`src/rtl/rs_station_if.sv`:
```
// Bundles the issue, CDB and execution-unit sides of the reservation station.
// master drives issue/CDB/control and consumes status; slave is the station.
interface rs_station_if #(
    parameter int XLEN     = 32,
    parameter int TAG_W    = 4,
    parameter int OP_W     = 6,
    parameter int RS_DEPTH = 4
);
    localparam int CNT_W = $clog2(RS_DEPTH) + 1;

    logic             stall_i;
    logic             flush_i;

    logic             issue_en_i;
    logic [OP_W-1:0]  issue_op_i;
    logic [TAG_W-1:0] issue_tag_i;
    logic             issue_rs1_valid_i;
    logic [XLEN-1:0]  issue_rs1_value_i;
    logic [TAG_W-1:0] issue_rs1_tag_i;
    logic             issue_rs2_valid_i;
    logic [XLEN-1:0]  issue_rs2_value_i;
    logic [TAG_W-1:0] issue_rs2_tag_i;
    logic             full_o;
    logic [CNT_W-1:0] count_o;

    logic             cdb_valid_i;
    logic [TAG_W-1:0] cdb_tag_i;
    logic [XLEN-1:0]  cdb_value_i;

    logic             ex_valid_o;
    logic             ex_ready_i;
    logic [OP_W-1:0]  ex_op_o;
    logic [XLEN-1:0]  ex_rs1_o;
    logic [XLEN-1:0]  ex_rs2_o;
    logic [TAG_W-1:0] ex_tag_o;

    modport master (
        output stall_i, flush_i,
        output issue_en_i, issue_op_i, issue_tag_i,
        output issue_rs1_valid_i, issue_rs1_value_i, issue_rs1_tag_i,
        output issue_rs2_valid_i, issue_rs2_value_i, issue_rs2_tag_i,
        input  full_o, count_o,
        output cdb_valid_i, cdb_tag_i, cdb_value_i,
        input  ex_valid_o, ex_op_o, ex_rs1_o, ex_rs2_o, ex_tag_o,
        output ex_ready_i
    );

    modport slave (
        input  stall_i, flush_i,
        input  issue_en_i, issue_op_i, issue_tag_i,
        input  issue_rs1_valid_i, issue_rs1_value_i, issue_rs1_tag_i,
        input  issue_rs2_valid_i, issue_rs2_value_i, issue_rs2_tag_i,
        output full_o, count_o,
        input  cdb_valid_i, cdb_tag_i, cdb_value_i,
        output ex_valid_o, ex_op_o, ex_rs1_o, ex_rs2_o, ex_tag_o,
        input  ex_ready_i
    );
endinterface

```
`src/rtl/rs_station.sv`:
```
// Tomasulo reservation station: captures operands from the CDB and dispatches the oldest ready entry.
// Optional macro RS_CDB_SELECT_BYPASS_EN lets an entry completed by the current CDB broadcast dispatch at once.
module rs_station #(
    parameter int XLEN     = 32,
    parameter int TAG_W    = 4,
    parameter int OP_W     = 6,
    parameter int RS_DEPTH = 4
) (
    input  logic         clk,
    input  logic         rst,
    rs_station_if.slave  bus
);
    localparam int AGE_W = $clog2(RS_DEPTH);
    localparam int IDX_W = AGE_W;
    localparam int CNT_W = AGE_W + 1;

    logic [RS_DEPTH-1:0] busy;
    logic [RS_DEPTH-1:0] rs1_valid;
    logic [RS_DEPTH-1:0] rs2_valid;
    logic [OP_W-1:0]     op        [RS_DEPTH];
    logic [TAG_W-1:0]    tag       [RS_DEPTH];
    logic [XLEN-1:0]     rs1_value [RS_DEPTH];
    logic [XLEN-1:0]     rs2_value [RS_DEPTH];
    logic [TAG_W-1:0]    rs1_tag   [RS_DEPTH];
    logic [TAG_W-1:0]    rs2_tag   [RS_DEPTH];
    logic [AGE_W-1:0]    age       [RS_DEPTH];

    logic             ex_valid;
    logic [OP_W-1:0]  ex_op;
    logic [XLEN-1:0]  ex_rs1;
    logic [XLEN-1:0]  ex_rs2;
    logic [TAG_W-1:0] ex_tag;

    logic [CNT_W-1:0]    busy_count;
    logic [RS_DEPTH-1:0] rs1_hit;
    logic [RS_DEPTH-1:0] rs2_hit;
    logic [RS_DEPTH-1:0] ready;
    logic                any_ready;
    logic                any_free;
    logic [IDX_W-1:0]    sel_idx;
    logic [AGE_W-1:0]    sel_age;
    logic [IDX_W-1:0]    free_idx;
    logic [XLEN-1:0]     sel_rs1;
    logic [XLEN-1:0]     sel_rs2;
    logic                full;
    logic                do_alloc;
    logic                do_load;
    logic                iss_rs1_hit;
    logic                iss_rs2_hit;

    // Strict '>' keeps the lowest index on an age tie.
    always_comb begin
        busy_count = '0;
        rs1_hit    = '0;
        rs2_hit    = '0;
        ready      = '0;
        any_ready  = 1'b0;
        any_free   = 1'b0;
        sel_idx    = '0;
        sel_age    = '0;
        free_idx   = '0;
        for (int i = 0; i < RS_DEPTH; i++) begin
            busy_count = busy_count + CNT_W'(busy[i]);
            rs1_hit[i] = bus.cdb_valid_i && !rs1_valid[i] && (rs1_tag[i] == bus.cdb_tag_i);
            rs2_hit[i] = bus.cdb_valid_i && !rs2_valid[i] && (rs2_tag[i] == bus.cdb_tag_i);
`ifdef RS_CDB_SELECT_BYPASS_EN
            ready[i] = busy[i] && (rs1_valid[i] || rs1_hit[i]) && (rs2_valid[i] || rs2_hit[i]);
`else
            ready[i] = busy[i] && rs1_valid[i] && rs2_valid[i];
`endif
            if (ready[i] && (!any_ready || (age[i] > sel_age))) begin
                any_ready = 1'b1;
                sel_idx   = IDX_W'(i);
                sel_age   = age[i];
            end
            if (!busy[i] && !any_free) begin
                any_free = 1'b1;
                free_idx = IDX_W'(i);
            end
        end
    end

    always_comb begin
`ifdef RS_CDB_SELECT_BYPASS_EN
        sel_rs1 = rs1_valid[sel_idx] ? rs1_value[sel_idx] : bus.cdb_value_i;
        sel_rs2 = rs2_valid[sel_idx] ? rs2_value[sel_idx] : bus.cdb_value_i;
`else
        sel_rs1 = rs1_value[sel_idx];
        sel_rs2 = rs2_value[sel_idx];
`endif
    end

    assign full        = (busy_count == CNT_W'(RS_DEPTH));
    assign do_alloc    = bus.issue_en_i && !full && any_free && !bus.stall_i;
    assign do_load     = any_ready && !bus.stall_i && (!ex_valid || bus.ex_ready_i);
    assign iss_rs1_hit = !bus.issue_rs1_valid_i && bus.cdb_valid_i && (bus.issue_rs1_tag_i == bus.cdb_tag_i);
    assign iss_rs2_hit = !bus.issue_rs2_valid_i && bus.cdb_valid_i && (bus.issue_rs2_tag_i == bus.cdb_tag_i);

    // Ages saturate so a long-lived entry never wraps and loses its seniority.
    always_ff @(posedge clk) begin
        if (!rst || bus.flush_i) begin
            busy      <= '0;
            rs1_valid <= '0;
            rs2_valid <= '0;
            for (int i = 0; i < RS_DEPTH; i++) begin
                age[i] <= '0;
            end
            ex_valid <= 1'b0;
            ex_op    <= '0;
            ex_rs1   <= '0;
            ex_rs2   <= '0;
            ex_tag   <= '0;
        end else begin
            for (int i = 0; i < RS_DEPTH; i++) begin
                if (busy[i]) begin
                    if (rs1_hit[i]) begin
                        rs1_valid[i] <= 1'b1;
                        rs1_value[i] <= bus.cdb_value_i;
                    end
                    if (rs2_hit[i]) begin
                        rs2_valid[i] <= 1'b1;
                        rs2_value[i] <= bus.cdb_value_i;
                    end
                    if (do_alloc && (age[i] != '1)) begin
                        age[i] <= age[i] + AGE_W'(1);
                    end
                    if (do_load && (sel_idx == IDX_W'(i))) begin
                        busy[i] <= 1'b0;
                    end
                end else if (do_alloc && (free_idx == IDX_W'(i))) begin
                    busy[i]      <= 1'b1;
                    op[i]        <= bus.issue_op_i;
                    tag[i]       <= bus.issue_tag_i;
                    age[i]       <= '0;
                    rs1_valid[i] <= bus.issue_rs1_valid_i || iss_rs1_hit;
                    rs1_value[i] <= iss_rs1_hit ? bus.cdb_value_i : bus.issue_rs1_value_i;
                    rs1_tag[i]   <= bus.issue_rs1_tag_i;
                    rs2_valid[i] <= bus.issue_rs2_valid_i || iss_rs2_hit;
                    rs2_value[i] <= iss_rs2_hit ? bus.cdb_value_i : bus.issue_rs2_value_i;
                    rs2_tag[i]   <= bus.issue_rs2_tag_i;
                end
            end

            if (do_load) begin
                ex_valid <= 1'b1;
                ex_op    <= op[sel_idx];
                ex_tag   <= tag[sel_idx];
                ex_rs1   <= sel_rs1;
                ex_rs2   <= sel_rs2;
            end else if (bus.ex_ready_i) begin
                ex_valid <= 1'b0;
            end
        end
    end

    assign bus.full_o     = full;
    assign bus.count_o    = busy_count;
    assign bus.ex_valid_o = ex_valid;
    assign bus.ex_op_o    = ex_op;
    assign bus.ex_rs1_o   = ex_rs1;
    assign bus.ex_rs2_o   = ex_rs2;
    assign bus.ex_tag_o   = ex_tag;
endmodule

```
`src/flat_wrapper.sv`:
```
// flat-port wrapper written by rule: the top's interface ports become plain ports
module rs_station_flat 
#(
    parameter int XLEN     = 32,
    parameter int TAG_W    = 4,
    parameter int OP_W     = 6,
    parameter int RS_DEPTH = 4
)
  (clk, rst, bus_stall_i, bus_flush_i, bus_issue_en_i, bus_issue_op_i, bus_issue_tag_i, bus_issue_rs1_valid_i, bus_issue_rs1_value_i, bus_issue_rs1_tag_i, bus_issue_rs2_valid_i, bus_issue_rs2_value_i, bus_issue_rs2_tag_i, bus_full_o, bus_count_o, bus_cdb_valid_i, bus_cdb_tag_i, bus_cdb_value_i, bus_ex_valid_o, bus_ex_op_o, bus_ex_rs1_o, bus_ex_rs2_o, bus_ex_tag_o, bus_ex_ready_i);
  rs_station_if #(.XLEN(XLEN), .TAG_W(TAG_W), .OP_W(OP_W), .RS_DEPTH(RS_DEPTH)) bus_i ();
  input  logic clk;
  input  logic rst;
  input wire logic [$bits(bus_i.stall_i)-1:0] bus_stall_i;
  input wire logic [$bits(bus_i.flush_i)-1:0] bus_flush_i;
  input wire logic [$bits(bus_i.issue_en_i)-1:0] bus_issue_en_i;
  input wire logic [$bits(bus_i.issue_op_i)-1:0] bus_issue_op_i;
  input wire logic [$bits(bus_i.issue_tag_i)-1:0] bus_issue_tag_i;
  input wire logic [$bits(bus_i.issue_rs1_valid_i)-1:0] bus_issue_rs1_valid_i;
  input wire logic [$bits(bus_i.issue_rs1_value_i)-1:0] bus_issue_rs1_value_i;
  input wire logic [$bits(bus_i.issue_rs1_tag_i)-1:0] bus_issue_rs1_tag_i;
  input wire logic [$bits(bus_i.issue_rs2_valid_i)-1:0] bus_issue_rs2_valid_i;
  input wire logic [$bits(bus_i.issue_rs2_value_i)-1:0] bus_issue_rs2_value_i;
  input wire logic [$bits(bus_i.issue_rs2_tag_i)-1:0] bus_issue_rs2_tag_i;
  output wire logic [$bits(bus_i.full_o)-1:0] bus_full_o;
  output wire logic [$bits(bus_i.count_o)-1:0] bus_count_o;
  input wire logic [$bits(bus_i.cdb_valid_i)-1:0] bus_cdb_valid_i;
  input wire logic [$bits(bus_i.cdb_tag_i)-1:0] bus_cdb_tag_i;
  input wire logic [$bits(bus_i.cdb_value_i)-1:0] bus_cdb_value_i;
  output wire logic [$bits(bus_i.ex_valid_o)-1:0] bus_ex_valid_o;
  output wire logic [$bits(bus_i.ex_op_o)-1:0] bus_ex_op_o;
  output wire logic [$bits(bus_i.ex_rs1_o)-1:0] bus_ex_rs1_o;
  output wire logic [$bits(bus_i.ex_rs2_o)-1:0] bus_ex_rs2_o;
  output wire logic [$bits(bus_i.ex_tag_o)-1:0] bus_ex_tag_o;
  input wire logic [$bits(bus_i.ex_ready_i)-1:0] bus_ex_ready_i;
  assign bus_i.stall_i = bus_stall_i;
  assign bus_i.flush_i = bus_flush_i;
  assign bus_i.issue_en_i = bus_issue_en_i;
  assign bus_i.issue_op_i = bus_issue_op_i;
  assign bus_i.issue_tag_i = bus_issue_tag_i;
  assign bus_i.issue_rs1_valid_i = bus_issue_rs1_valid_i;
  assign bus_i.issue_rs1_value_i = bus_issue_rs1_value_i;
  assign bus_i.issue_rs1_tag_i = bus_issue_rs1_tag_i;
  assign bus_i.issue_rs2_valid_i = bus_issue_rs2_valid_i;
  assign bus_i.issue_rs2_value_i = bus_issue_rs2_value_i;
  assign bus_i.issue_rs2_tag_i = bus_issue_rs2_tag_i;
  assign bus_full_o = bus_i.full_o;
  assign bus_count_o = bus_i.count_o;
  assign bus_i.cdb_valid_i = bus_cdb_valid_i;
  assign bus_i.cdb_tag_i = bus_cdb_tag_i;
  assign bus_i.cdb_value_i = bus_cdb_value_i;
  assign bus_ex_valid_o = bus_i.ex_valid_o;
  assign bus_ex_op_o = bus_i.ex_op_o;
  assign bus_ex_rs1_o = bus_i.ex_rs1_o;
  assign bus_ex_rs2_o = bus_i.ex_rs2_o;
  assign bus_ex_tag_o = bus_i.ex_tag_o;
  assign bus_i.ex_ready_i = bus_ex_ready_i;
  rs_station #(.XLEN(XLEN), .TAG_W(TAG_W), .OP_W(OP_W), .RS_DEPTH(RS_DEPTH)) u_core (.clk(clk), .rst(rst), .bus(bus_i));
endmodule
```
`config.mk`:
```
export PLATFORM = ihp-sg13g2
export DESIGN_NAME = rs_station_flat
export DESIGN_NICKNAME = d
export VERILOG_FILES = /design/src/rtl/rs_station_if.sv /design/src/rtl/rs_station.sv /design/src/flat_wrapper.sv
export SDC_FILE = /design/constraint.sdc
export NUM_CORES = 1
export LEC_CHECK = 0
export BUFFER_PORTS_ARGS = -buffer_cell sg13g2_buf_4
export CORE_MARGIN = 20
export CORE_UTILIZATION = 44
export CTS_CLUSTER_DIAMETER = 50
export DETAILED_ROUTE_END_ITERATION = 10
export HOLD_SLACK_MARGIN = 0.12
export PLACE_DENSITY = 0.66
export SYNTH_ARGS = -nofsm -noshare
export SYNTH_HDL_FRONTEND = slang
export SYNTH_SLANG_ARGS = --single-unit
```
`constraint.sdc`:
```
create_clock -name clk -period 1.47 [get_ports clk]
set_input_delay 0.2205 -clock clk [delete_from_list [all_inputs] [get_ports clk]]
set_output_delay 0.2205 -clock clk [all_outputs]
set_load 0.005 [all_outputs]
```
==> results_dict.tcl, run 1 <==
set metrics [dict create \
    cp_max_fo 8 \
    crit_required_ns 1.68 \
    unrepaired_setup_endpoints_after_global_routing "yes" \
    finish.net_count 3290 \
    h_tree_depth_reported_by_cts 4 \
    synth_top_cell_area_share_pct 50.4 \
    max-vdd-ir-drop_mv 10.0 \
    min_delay_path_depth 3 \
    seq_power_share_pct 48.7 \
    drv.max_cap_violation_count 0 \
    gate_count_of_the_mapped_netlist 2125 \
    tightest_slew_ns 0.287 \
    port_buffers 205 \
    drv_fanout 1 \
    utilization_pct 65.0 \
    n_tap_cell 0 \
    cts_tree "done" \
    cts_made_buffers 93 \
    final_cell_mix "423 x sg13g2_tiehi, 416 x sg13g2_dfrbpq_1, 411 x sg13g2_mux2_1" \
    synth.largest_area_cell "sg13g2_dfrbpq_1" \
    final.period_utilization_pct 108 \
    detail_route.first_pass.iterations 5 \
    grt_overflow_total 0 \
    whs_endpoint "u_core.rs2_tag[3][0]" \
    worst_r2r_path_depth 12 \
    grt_use_total_pct 10.4 \
    route.detailed.wl_per_inst_um 30.7 \
    fp.dieArea_um2 120000 \
    final_layout_size_suffix_gt1_share_pct 28.4 \
    cp_arrival_ns 1.79 \
    grt_start_max_net_pins 17 \
    fillCellCount 4154 \
    antenna_cells 0 \
    post_drt_via_cell_ratio 5.67 \
    primary_ff_master_synth "sg13g2_dfrbpq_1" \
    ys.warnings.count 1 \
    drc 0 \
    drt_iter0_drc 820 \
    synth_cell_type_count 35 \
    row_count 80 \
    floorplan.initialDensity_pct 44.5 \
    avgSynthCellArea_um2 19.4 \
    p_comb_share_pct 7.7 \
    pwr_density_cell_nw_per_um2 587 \
    coreArea_um2 92300 \
    hold_violations 0 \
    place.gp.congestion 0.540 \
    fmax_mhz 633 \
    postSynthRegisterBits 423 \
    setup_total_negative_slack_ns -6.02 \
    failing_checks "fanout limit, setup timing" \
    timing.hold.worst.class "input port to flip-flop" \
    antenna_found_initial 0 \
    routed-wl-metal3_um 42400 \
    hp-start "bus_issue_rs2_tag_i[0]" \
    setup_viol 96 \
    ys_top_cells_by_area "sg13g2_dfrbpq_1 50%, sg13g2_mux2_1 18%, sg13g2_a21oi_1 5.4%, sg13g2_nor2_1 3.6%, sg13g2_nand2_2 2.4%" \
    mostFrequentLayoutCell "sg13g2_tiehi" \
    start_kind "flip-flop" \
    fp.dieH_um 346 \
    route.antenna.remaining_nets 0 \
    period_needed_ns 1.58 \
    hpwl_um 73600 \
    internal-power_uw 29100 \
    metal4WireLength_um 2790 \
    grt_pass1_wl_um 144000 \
    route.vias.total 18300 \
    capturing_point_of_the_worst_reg2reg_path "u_core.bus.ex_rs2_o[17]" \
    worst_slew_margin_rel_pct 88.6 \
    worstSkewPairLatency_ns 0.35 \
    netlist_area_um2 41100 \
    area_delta_synth_final_pct 46.0 \
    fin_skew_ns 0.0319 \
    first_global_vias 19000 \
    routed_wl_um 98900 \
    clockPowerShare_pct 43.7 \
    floorplan.die.width_um 346 \
    floorplan.io_pins 206 \
    cts.clk_slew.worst_paths_ns 0.02 \
    power_switching_share_pct 17.4 \
    outcome "finished, violations left" \
    worstSetupPathType "flip-flop to flip-flop" \
    cts_sinks 423 \
    r2r_start "u_core.rs1_valid[1]" \
    final.setup.worst_slack_ns -0.110 \
    worst_setup_path_end_kind "flip-flop" \
    cellLeakagePower_uw 2.66 \
    cts_buffer_depth 3 \
    part_of_the_yosys_area_used_for_sequential_elements_pct 50.4 \
    maxSlewViolCount 0 \
    reg2reg_setup_slack_ns -0.11 \
    metal2_length_um 53700 \
    netSwitchingPower_uw 6150 \
    cts.root.buffer_cell "sg13g2_buf_16" \
]
==> registers in the layout (all words and copies together) (netlist names), 6 cells and up <==
register	flops
u_core.bus.ex_rs1_o	32
u_core.rs1_tag	16
u_core.rs1_value	128
u_core.bus.ex_op_o	6
u_core.bus.ex_rs2_o	32
u_core.tag	16
u_core.op	24
u_core.rs2_value	128
u_core.rs2_tag	16
u_core.age	8
==> synth_stat cells, types with 3 or more instances <==
| library cell | count |
|---|---|
| sg13g2_mux2_1 | 412 |
| sg13g2_nor3_2 | 4 |
| sg13g2_nand3b_1 | 32 |
| sg13g2_a22oi_1 | 76 |
| sg13g2_nand2_1 | 84 |
| sg13g2_or4_1 | 3 |
| sg13g2_buf_8 | 22 |
| sg13g2_nor2b_1 | 13 |
| sg13g2_inv_1 | 50 |
| sg13g2_and2_1 | 6 |
| sg13g2_a21oi_1 | 247 |
| sg13g2_buf_16 | 19 |
| sg13g2_a21oi_2 | 29 |
| sg13g2_nand2b_1 | 40 |
| sg13g2_nand2_2 | 92 |
| sg13g2_dfrbpq_1 | 423 |
| sg13g2_buf_4 | 25 |
| sg13g2_xor2_1 | 29 |
| sg13g2_nand3_1 | 11 |
| sg13g2_buf_2 | 70 |
| sg13g2_o21ai_1 | 84 |
| sg13g2_a221oi_1 | 6 |
| sg13g2_buf_1 | 86 |
| sg13g2_xnor2_1 | 11 |
| sg13g2_nor3_1 | 24 |
| sg13g2_nor2_1 | 204 |
| sg13g2_nand4_1 | 10 |
| sg13g2_a21o_1 | 4 |
==> power by group through the flow <==
stage          Sequential (µW)  Clock, µW  Combinational (µW)
6_report                 17200      15400                2700
5_1_grt                  17200      16000                2950
4_1_cts                  17100      15500                2540
3_5_place_dp             17200          0                2330
3_3_place_gp             17200          0                2270
2_1_floorplan            17100          0                1630
==> how the worst max path moves through the flow <==
stage | end | slack, ns | depth (start not counted) | start
global placement | u_core.rs2_value[1][14] | -0.38 | 10 | bus_stall_i
finish | u_core.bus.ex_rs2_o[17] | -0.11 | 12 | u_core.rs1_valid[1]
CTS | u_core.bus.ex_rs1_o[3] | -0.06 | 12 | u_core.rs1_valid[1]
floorplan | u_core.bus.ex_op_o[0] | 0.01 | 11 | u_core.busy[0]
detailed placement | u_core.rs2_value[1][13] | -0.40 | 11 | bus_cdb_tag_i[1]
global route | u_core.bus.ex_rs1_o[9] | -0.26 | 12 | u_core.rs1_valid[1]
==> cells by family after synthesis <==
logic type                after synthesis  share of synthesized area [%]
xor gates and xnor gates               40                           1.41
AOI/OAI and AO/OA                     446                           10.7
DFF                                   423                           50.4
buffers and inverters                 273                           7.98
and+or+nand+nor                       530                           11.4
muxes                                 412                           18.2
other                                   1                         0.0176
==> worst max-delay path, stage by stage, from the launching register on <==
cell             delay, ns
sg13g2_dfrbpq_2       0.20
sg13g2_nand4_1        0.13
sg13g2_buf_2          0.12
sg13g2_a21o_1         0.11
sg13g2_a221oi_1       0.15
sg13g2_o21ai_1        0.11
sg13g2_buf_2          0.11
sg13g2_a21oi_2        0.10
sg13g2_buf_8          0.14
sg13g2_buf_16         0.09
sg13g2_buf_16         0.07
sg13g2_a22oi_1        0.07
sg13g2_nand2_2        0.04
==> layer usage <==
layer	GRT usage [%]	vias to the layer above	share of wire [%]
Metal1	-	9409	-
Metal2	25.8	8411	54
Metal3	16.5	429	43
Metal4	0.0140	7	2.8
Metal5	0	-	0.036
==> stage by stage <==
step	power (µW)	instances	hold WS, ns	setup WS [ns]	area, µm²
6_report	35200	3218	0.182	-0.110	60000
5_1_grt	36100	3218	0.124	-0.263	60000
4_1_cts	35100	3168	0.123	-0.0610	57500
3_5_place_dp	19600	2897	0.286	-0.398	49700
3_3_place_gp	19500	2897	0.287	-0.383	49700
2_1_floorplan	18800	2547	0.270	0.0124	44200
==> cell type report <==
class / instances / area (µm²) / share of cell area [%]
tie: 423 / 3070 / 5.11
multi-input combinational: 1428 / 17800 / 29.7
sequential: 423 / 20700 / 34.5
clock inverter: 37 / 278 / 0.462
clock buffer: 113 / 4930 / 8.21
inverter: 51 / 296 / 0.493
timing repair buffer: 743 / 12900 / 21.5
==> repair_timing <==
| item | CTS | global route |
|---|---|---|
| endpoints found under the setup margin | 350 | 287 |
| resized for setup | 106 | 238 |
| endpoints found under the hold margin | 202 | 19 |
| pin swaps | 77 | 99 |
| setup buffers | 27 | 53 |
| hold buffers | 95 | 7 |
(Power assumes the default switching activity.)
==> run 2: changes to the inputs <==
- PLACE_DENSITY: 0.66 -> default
- PLACE_DENSITY_LB_ADDON: default -> 0.08
==> run 2 against run 1 <==
Compared with the run above: the flow still finishes with violations (fanout limit, setup timing); total power is 1.4% lower; global-route usage fell by 0.11 points; routed wire length shrank 3.8%; count of clock-buffer cells in the layout shrank 2; critical path depth decreased by 1; clock skew decreased by 0.016 ns; sequential share of layout area increased by 1.0 points; via count down 2.6%; cell count is 0.71% lower; clock power decreased by 3%; combinational power is 3% lower; critical endpoint is now u_core.bus.ex_rs2_o[2]; largest cell class unchanged; largest power group unchanged.
==> results_dict.tcl, run 2 (synthesized netlist as in run 1, its figures left out) <==
set metrics [dict create \
    failing_checks "fanout limit, setup timing" \
    cts.clk_slew.worst_paths_ns 0.02 \
    worstSetupPathType "flip-flop to flip-flop" \
    max-vdd-ir-drop_mv 17.6 \
    area_delta_synth_final_pct 41.8 \
    detail_route.first_pass.iterations 5 \
    hpwl_um 73600 \
    final.setup.worst_slack_ns -0.234 \
    finalPower_uw 34800 \
    grt_use_total_pct 10.2 \
    cp_arrival_ns 1.93 \
    row_count 80 \
    coreArea_um2 92300 \
    crit_required_ns 1.69 \
    finish.cell_count_without_fillers 3195 \
    cts_buffer_depth 3 \
    grt_start_max_net_pins 17 \
    floorplan.die.width_um 346 \
    setup_total_negative_slack_ns -13.76 \
    cellLeakagePower_uw 2.70 \
    timing.critical_path.max_delay_family "compound AO/OA/AOI/OAI gates" \
    placedCellCount 2902 \
    routed_wl_um 95200 \
    cts_sinks 423 \
    reg2reg_setup_slack_ns -0.23 \
    drc 0 \
    h_tree_depth_reported_by_cts 4 \
    capturing_point_of_the_worst_reg2reg_path "u_core.bus.ex_rs2_o[2]" \
    fp.dieArea_um2 120000 \
    drv.max_cap_violation_count 0 \
    tightest_slew_ns 0.289 \
    min_delay_path_depth 3 \
    route.antenna.remaining_nets 0 \
    biggestRegsByFlops "u_core.rs1_value x128, u_core.rs2_value x128" \
    start_kind "flip-flop" \
    mostFrequentLayoutCell "sg13g2_tiehi" \
    crit_path_start "u_core.busy[0]" \
    final.period_utilization_pct 116 \
    antenna_found_initial 0 \
    fillCellCount 4421 \
    port_buffers 205 \
    crit_path_cell_trace "nand4_1 -> buf_2 -> a21o_1 -> a221oi_1 -> o21ai_1 -> a21oi_2 -> buf_8 -> buf_16 -> buf_16 -> a22oi_1 -> nand2_2" \
    drv_fanout 1 \
    place_ws_ns -0.350 \
    metal2_length_um 52200 \
    finalHoldWorstSlack_ns 0.166 \
    final_layout_size_suffix_gt1_share_pct 25.6 \
    critical_path_depth 11 \
    setup_viol 86 \
    routed-wl-metal3_um 41100 \
    cp_max_fo 7 \
    metal4WireLength_um 1850 \
    floorplan.initialDensity_pct 44.5 \
    maxSlewViolCount 0 \
    floorplan.io_pins 206 \
    final_cell_mix "423 x sg13g2_tiehi, 414 x sg13g2_dfrbpq_1, 412 x sg13g2_mux2_1" \
    outcome "finished, violations left" \
    fmax_mhz 587 \
    r2r_start "u_core.busy[0]" \
    most_used_cell_along_the_critical_path "sg13g2_buf_16" \
    worst_r2r_path_depth 11 \
    route.vias.total 17800 \
    route.detailed.wl_per_inst_um 29.8 \
    worstSkewPairLatency_ns 0.34 \
    slowest_delay_ns 0.20 \
    pwr_density_cell_nw_per_um2 596 \
    finish.net_count 3264 \
    period_needed_ns 1.70 \
    grt_overflow_total 0 \
    timing.hold.worst.class "input port to flip-flop" \
    critPathSlowestCell "sg13g2_dfrbpq_2" \
    cts.root.buffer_cell "sg13g2_buf_16" \
    first_global_vias 18600 \
    worst_slew_margin_rel_pct 88.5 \
    cts_tree "done" \
    worst_setup_path_end_kind "flip-flop" \
    place.gp.congestion 0.523 \
    multiInputGateArea_um2 17500 \
    antenna_cells 0 \
    unrepaired_setup_endpoints_after_global_routing "yes" \
    drt_iter0_drc 769 \
    cts_made_buffers 94 \
    post_drt_via_cell_ratio 5.57 \
    grt_pass1_wl_um 142000 \
    setup.worst_path.end "u_core.bus.ex_rs2_o[2]" \
    hold_violations 0 \
    fin_skew_ns 0.0155 \
    regArea_um2 20700 \
    fp.dieH_um 346 \
    critPathBufInv 4 \
    n_tap_cell 0 \
]
-- run 2: cell types whose count changed in the layout (fill, tap and decap cells not counted), moves of 19 or more --
cell            before  now
sg13g2_nand2_1      38   76
sg13g2_nand2_2     138  100
sg13g2_buf_16      176  142
sg13g2_a21oi_1     178  202
sg13g2_a21oi_2      98   74
sg13g2_nor2_1      178  197
sg13g2_nor2_2       27    8
-- run 2: per-stage QoR --
stage	area (µm²)	util, %
6_report	58300	63.2
5_1_grt	58300	63.2
4_1_cts	57400	62.1
3_5_place_dp	49800	53.9
3_3_place_gp	49800	53.9
2_1_floorplan	44200	-
-- run 2: worst min path at each step --
stage                                      start                      end  slack (ns)
after floorplan             u_core.rs2_tag[1][0]     u_core.rs2_tag[1][0]        0.27
after global placement      u_core.rs2_tag[1][0]     u_core.rs2_tag[1][0]        0.29
after detailed placement    u_core.rs2_tag[1][0]     u_core.rs2_tag[1][0]        0.29
after CTS                    bus_cdb_value_i[12]  u_core.rs2_value[0][12]        0.12
after global routing      bus_issue_rs1_tag_i[1]     u_core.rs1_tag[2][1]        0.13
final                        bus_cdb_value_i[12]  u_core.rs2_value[0][12]        0.17
-- run 2: per-layer routing --
metal	up-vias	GRT usage [%]	part of all wire, %
Metal1	9366	-	-
Metal2	8129	25.3	55
Metal3	293	16.4	43
Metal4	2	0.214	1.9
Metal5	-	0	0.030
-- run 2: worst reg2reg max path, stage by stage (launching register included) --
cell and delay, ns:
sg13g2_dfrbpq_2 0.20, sg13g2_nand4_1 0.15, sg13g2_buf_2 0.13, sg13g2_a21o_1 0.12
sg13g2_a221oi_1 0.18, sg13g2_o21ai_1 0.15, sg13g2_a21oi_2 0.20, sg13g2_buf_8 0.18
sg13g2_buf_16 0.10, sg13g2_buf_16 0.07, sg13g2_a22oi_1 0.07, sg13g2_nand2_2 0.04
-- run 2: what timing repair did --
action,in CTS,in global routing
setup buffers,22,33
setup endpoints to repair,281,351
hold buffers,87,0
resized for setup,125,81
pin swaps,125,46
hold endpoints to repair,200,0
-- run 2: report_power, final --
part | switching (µW) | internal [µW]
logic | 1210 | 1410
clock network | 4470 | 10500
registers | 324 | 16800
total | 6010 | 28700
-- run 2: final cells by class --
class	instances	share of cell area, %
Multi-Input combinational cell	1428	29.9
Clock inverter	43	0.535
Sequential cell	423	35.6
Inverter	51	0.501
Timing Repair Buffer	716	20.0
Clock buffer	111	8.19
Tie cell	423	5.27
==> run 3: changes to the inputs <==
- CORE_ASPECT_RATIO: default -> 1.25
==> run 3 against run 2 <==
Compared with the run above: the run still ends with fanout limit, setup timing unresolved; final area increased by 1.1%; clock skew decreased by 0.0056 ns; register-to-register slack improved by 0.19 ns; worst setup slack improved by 0.19 ns; fmax increased by 12%; global-route usage decreased by 0.12 points; cell count decreased by 0.44%; clock power increased by 4%; non-clock buffer count decreased by 3; core utilization increased by 0.99 points; sequential cell count unchanged.
==> results_dict.tcl, run 3 (synthesized netlist as in run 1, its figures left out) <==
set metrics [dict create \
    hp-start "bus_cdb_value_i[29]" \
    worstSetupPathType "flip-flop to flip-flop" \
    metal2_length_um 50300 \
    route.vias.total 17800 \
    worstSkewPairLatency_ns 0.33 \
    final.period_utilization_pct 103 \
    route.detailed.wl_per_inst_um 29.9 \
    cp_max_fo 8 \
    drv_fanout 1 \
    max-vdd-ir-drop_mv 19.9 \
    drt_iter0_drc 849 \
    grt_use_total_pct 10.1 \
    worst_r2r_path_depth 12 \
    area_delta_synth_final_pct 43.3 \
    pwr_density_cell_nw_per_um2 600 \
    cellLeakagePower_uw 2.66 \
    hpwl_um 73000 \
    cp_arrival_ns 1.73 \
    routed_wl_um 95100 \
    grt_pass1_wl_um 140000 \
    fp.dieH_um 382 \
    placedCellCount 2902 \
    row_count 89 \
    n_tap_cell 0 \
    r2r_start "u_core.busy[0]" \
    crit_path_cell_trace "nand3_1 -> buf_2 -> buf_2 -> a21oi_2 -> a21o_1 -> buf_8 -> buf_8 -> buf_8 -> mux2_1 -> mux2_1 -> nand2_2 -> nand2_2" \
    coreArea_um2 91900 \
    final_cell_mix "423 x sg13g2_tiehi, 411 x sg13g2_mux2_1, 411 x sg13g2_dfrbpq_1" \
    hold_violations 0 \
    port_buffers 205 \
    mostFrequentLayoutCell "sg13g2_tiehi" \
    timing.critical_path.max_delay_family "buffers and inverters" \
    cts_sinks 423 \
    min_delay_path_depth 3 \
    grt_overflow_total 0 \
    cts.clk_slew.worst_paths_ns 0.02 \
    cts_buffer_depth 3 \
    drc 0 \
    route.antenna.remaining_nets 0 \
    final_layout_size_suffix_gt1_share_pct 28.0 \
    start_kind "flip-flop" \
    reg2reg_setup_slack_ns -0.05 \
    post_drt_via_cell_ratio 5.59 \
    maxSlewViolCount 0 \
    floorplan.initialDensity_pct 44.8 \
    drv.max_cap_violation_count 0 \
    detail_route.first_pass.iterations 5 \
    worst_setup_path_end_kind "flip-flop" \
    timing.hold.worst.class "input port to flip-flop" \
    highest_layer "Metal5" \
    period_needed_ns 1.52 \
    final_cell_area_excluding_filler_cells_um2 58900 \
    cts_made_buffers 89 \
    floorplan.die.width_um 313 \
    metal4WireLength_um 2070 \
    tightest_slew_ns 0.291 \
    fp.dieArea_um2 120000 \
    finish.cell_count_without_fillers 3181 \
    place.gp.congestion 0.520 \
    critPathSlowestCell "sg13g2_dfrbpq_2" \
    worst_slew_margin_rel_pct 88.4 \
    first_global_vias 18700 \
    outcome "finished, violations left" \
    final.setup.worst_slack_ns -0.0481 \
    cts.root.buffer_cell "sg13g2_buf_16" \
    critPathBufInv 5 \
    antenna_cells 0 \
    slowest_delay_ns 0.21 \
    unrepaired_setup_endpoints_after_global_routing "yes" \
    failing_checks "fanout limit, setup timing" \
    whs_endpoint "u_core.rs1_value[0][29]" \
    grt_start_max_net_pins 17 \
    place_ws_ns -0.298 \
    biggestRegsByFlops "u_core.rs1_value x128, u_core.rs2_value x128" \
    capturing_point_of_the_worst_reg2reg_path "u_core.bus.ex_rs2_o[29]" \
    fin_skew_ns 0.00998 \
    floorplan.io_pins 206 \
    crit_required_ns 1.68 \
    cts_tree "done" \
    most_used_cell_along_the_critical_path "sg13g2_buf_8" \
    fmax_mhz 659 \
    antenna_found_initial 0 \
    utilization_pct 64.1 \
    setup_viol 45 \
    routed-wl-metal3_um 42700 \
    h_tree_depth_reported_by_cts 4 \
    finish.net_count 3256 \
    place_area_um2 49700 \
]
## run 3: cell types whose count changed in the layout (fill, tap and decap cells not counted), moves of 9 or more
cell / before / now
sg13g2_nand2_1: 76 / 52
sg13g2_dlygate4sd3_1: 87 / 78
sg13g2_nand2_2: 100 / 124
sg13g2_nor2_2: 8 / 25
sg13g2_buf_2: 54 / 79
sg13g2_a21oi_2: 74 / 94
sg13g2_buf_16: 142 / 166
sg13g2_buf_8: 146 / 127
sg13g2_a21oi_1: 202 / 182
sg13g2_buf_4: 242 / 229
sg13g2_nor2_1: 197 / 180
## run 3: how the worst max path moves through the flow
stage                                 from                       to  slack [ns]  cells after the start
after floorplan             u_core.busy[0]    u_core.bus.ex_op_o[0]        0.01                     11
after global placement    bus_cdb_tag_i[0]   u_core.rs1_value[2][5]       -0.26                     10
after detailed placement       bus_stall_i   u_core.rs1_value[1][0]       -0.30                     12
after CTS                 u_core.age[1][1]  u_core.bus.ex_rs1_o[25]       -0.03                     11
after global routing        u_core.busy[0]  u_core.bus.ex_rs1_o[20]       -0.11                     12
final                       u_core.busy[0]  u_core.bus.ex_rs2_o[29]       -0.05                     12
## run 3: power by group
part | switching (µW) | total (µW) | internal, µW
Combinational | 1200 | 2610 | 1410
Sequential | 327 | 17200 | 16800
Clock | 4500 | 15600 | 11100
Total | 6030 | 35300 | 29300
## run 3: cell type report
cell class | instances | area [µm²]
timing repair buffer | 713 | 11900
sequential | 423 | 20700
tie | 423 | 3070
inverter | 51 | 285
clock inverter | 25 | 181
fill | 4313 | 32900
multi-input combinational | 1428 | 17700
clock buffer | 118 | 5070
## run 3: worst min-delay path: stages
cell	delay, ns
sg13g2_buf_4	0.07
sg13g2_inv_1	0.10
sg13g2_a21oi_1	0.08
## run 3: per-stage QoR
stage / TNS [ns] / power [µW] / hold WS (ns)
final: -0.692 / 35300 / 0.181
after global placement: -36.44 / 19500 / 0.292
after detailed placement: -44.28 / 19500 / 0.294
after floorplan: 0 / 18800 / 0.270
after CTS: -0.849 / 35300 / 0.122
after global routing: -10.27 / 36200 / 0.140
## run 3: repair_timing
action	CTS	global route
setup buffers	20	42
pin swaps	76	82
hold buffers	78	0
hold endpoints to repair	203	0
endpoints found under the setup margin	330	352
resized for setup	99	207
## run 3: metal layers
metal | GRT usage, % | vias to the layer above
Metal4 | 0.0141 | 2
Metal3 | 16.8 | 340
Metal5 | 0 | -
Metal2 | 24.4 | 8115
Metal1 | - | 9316
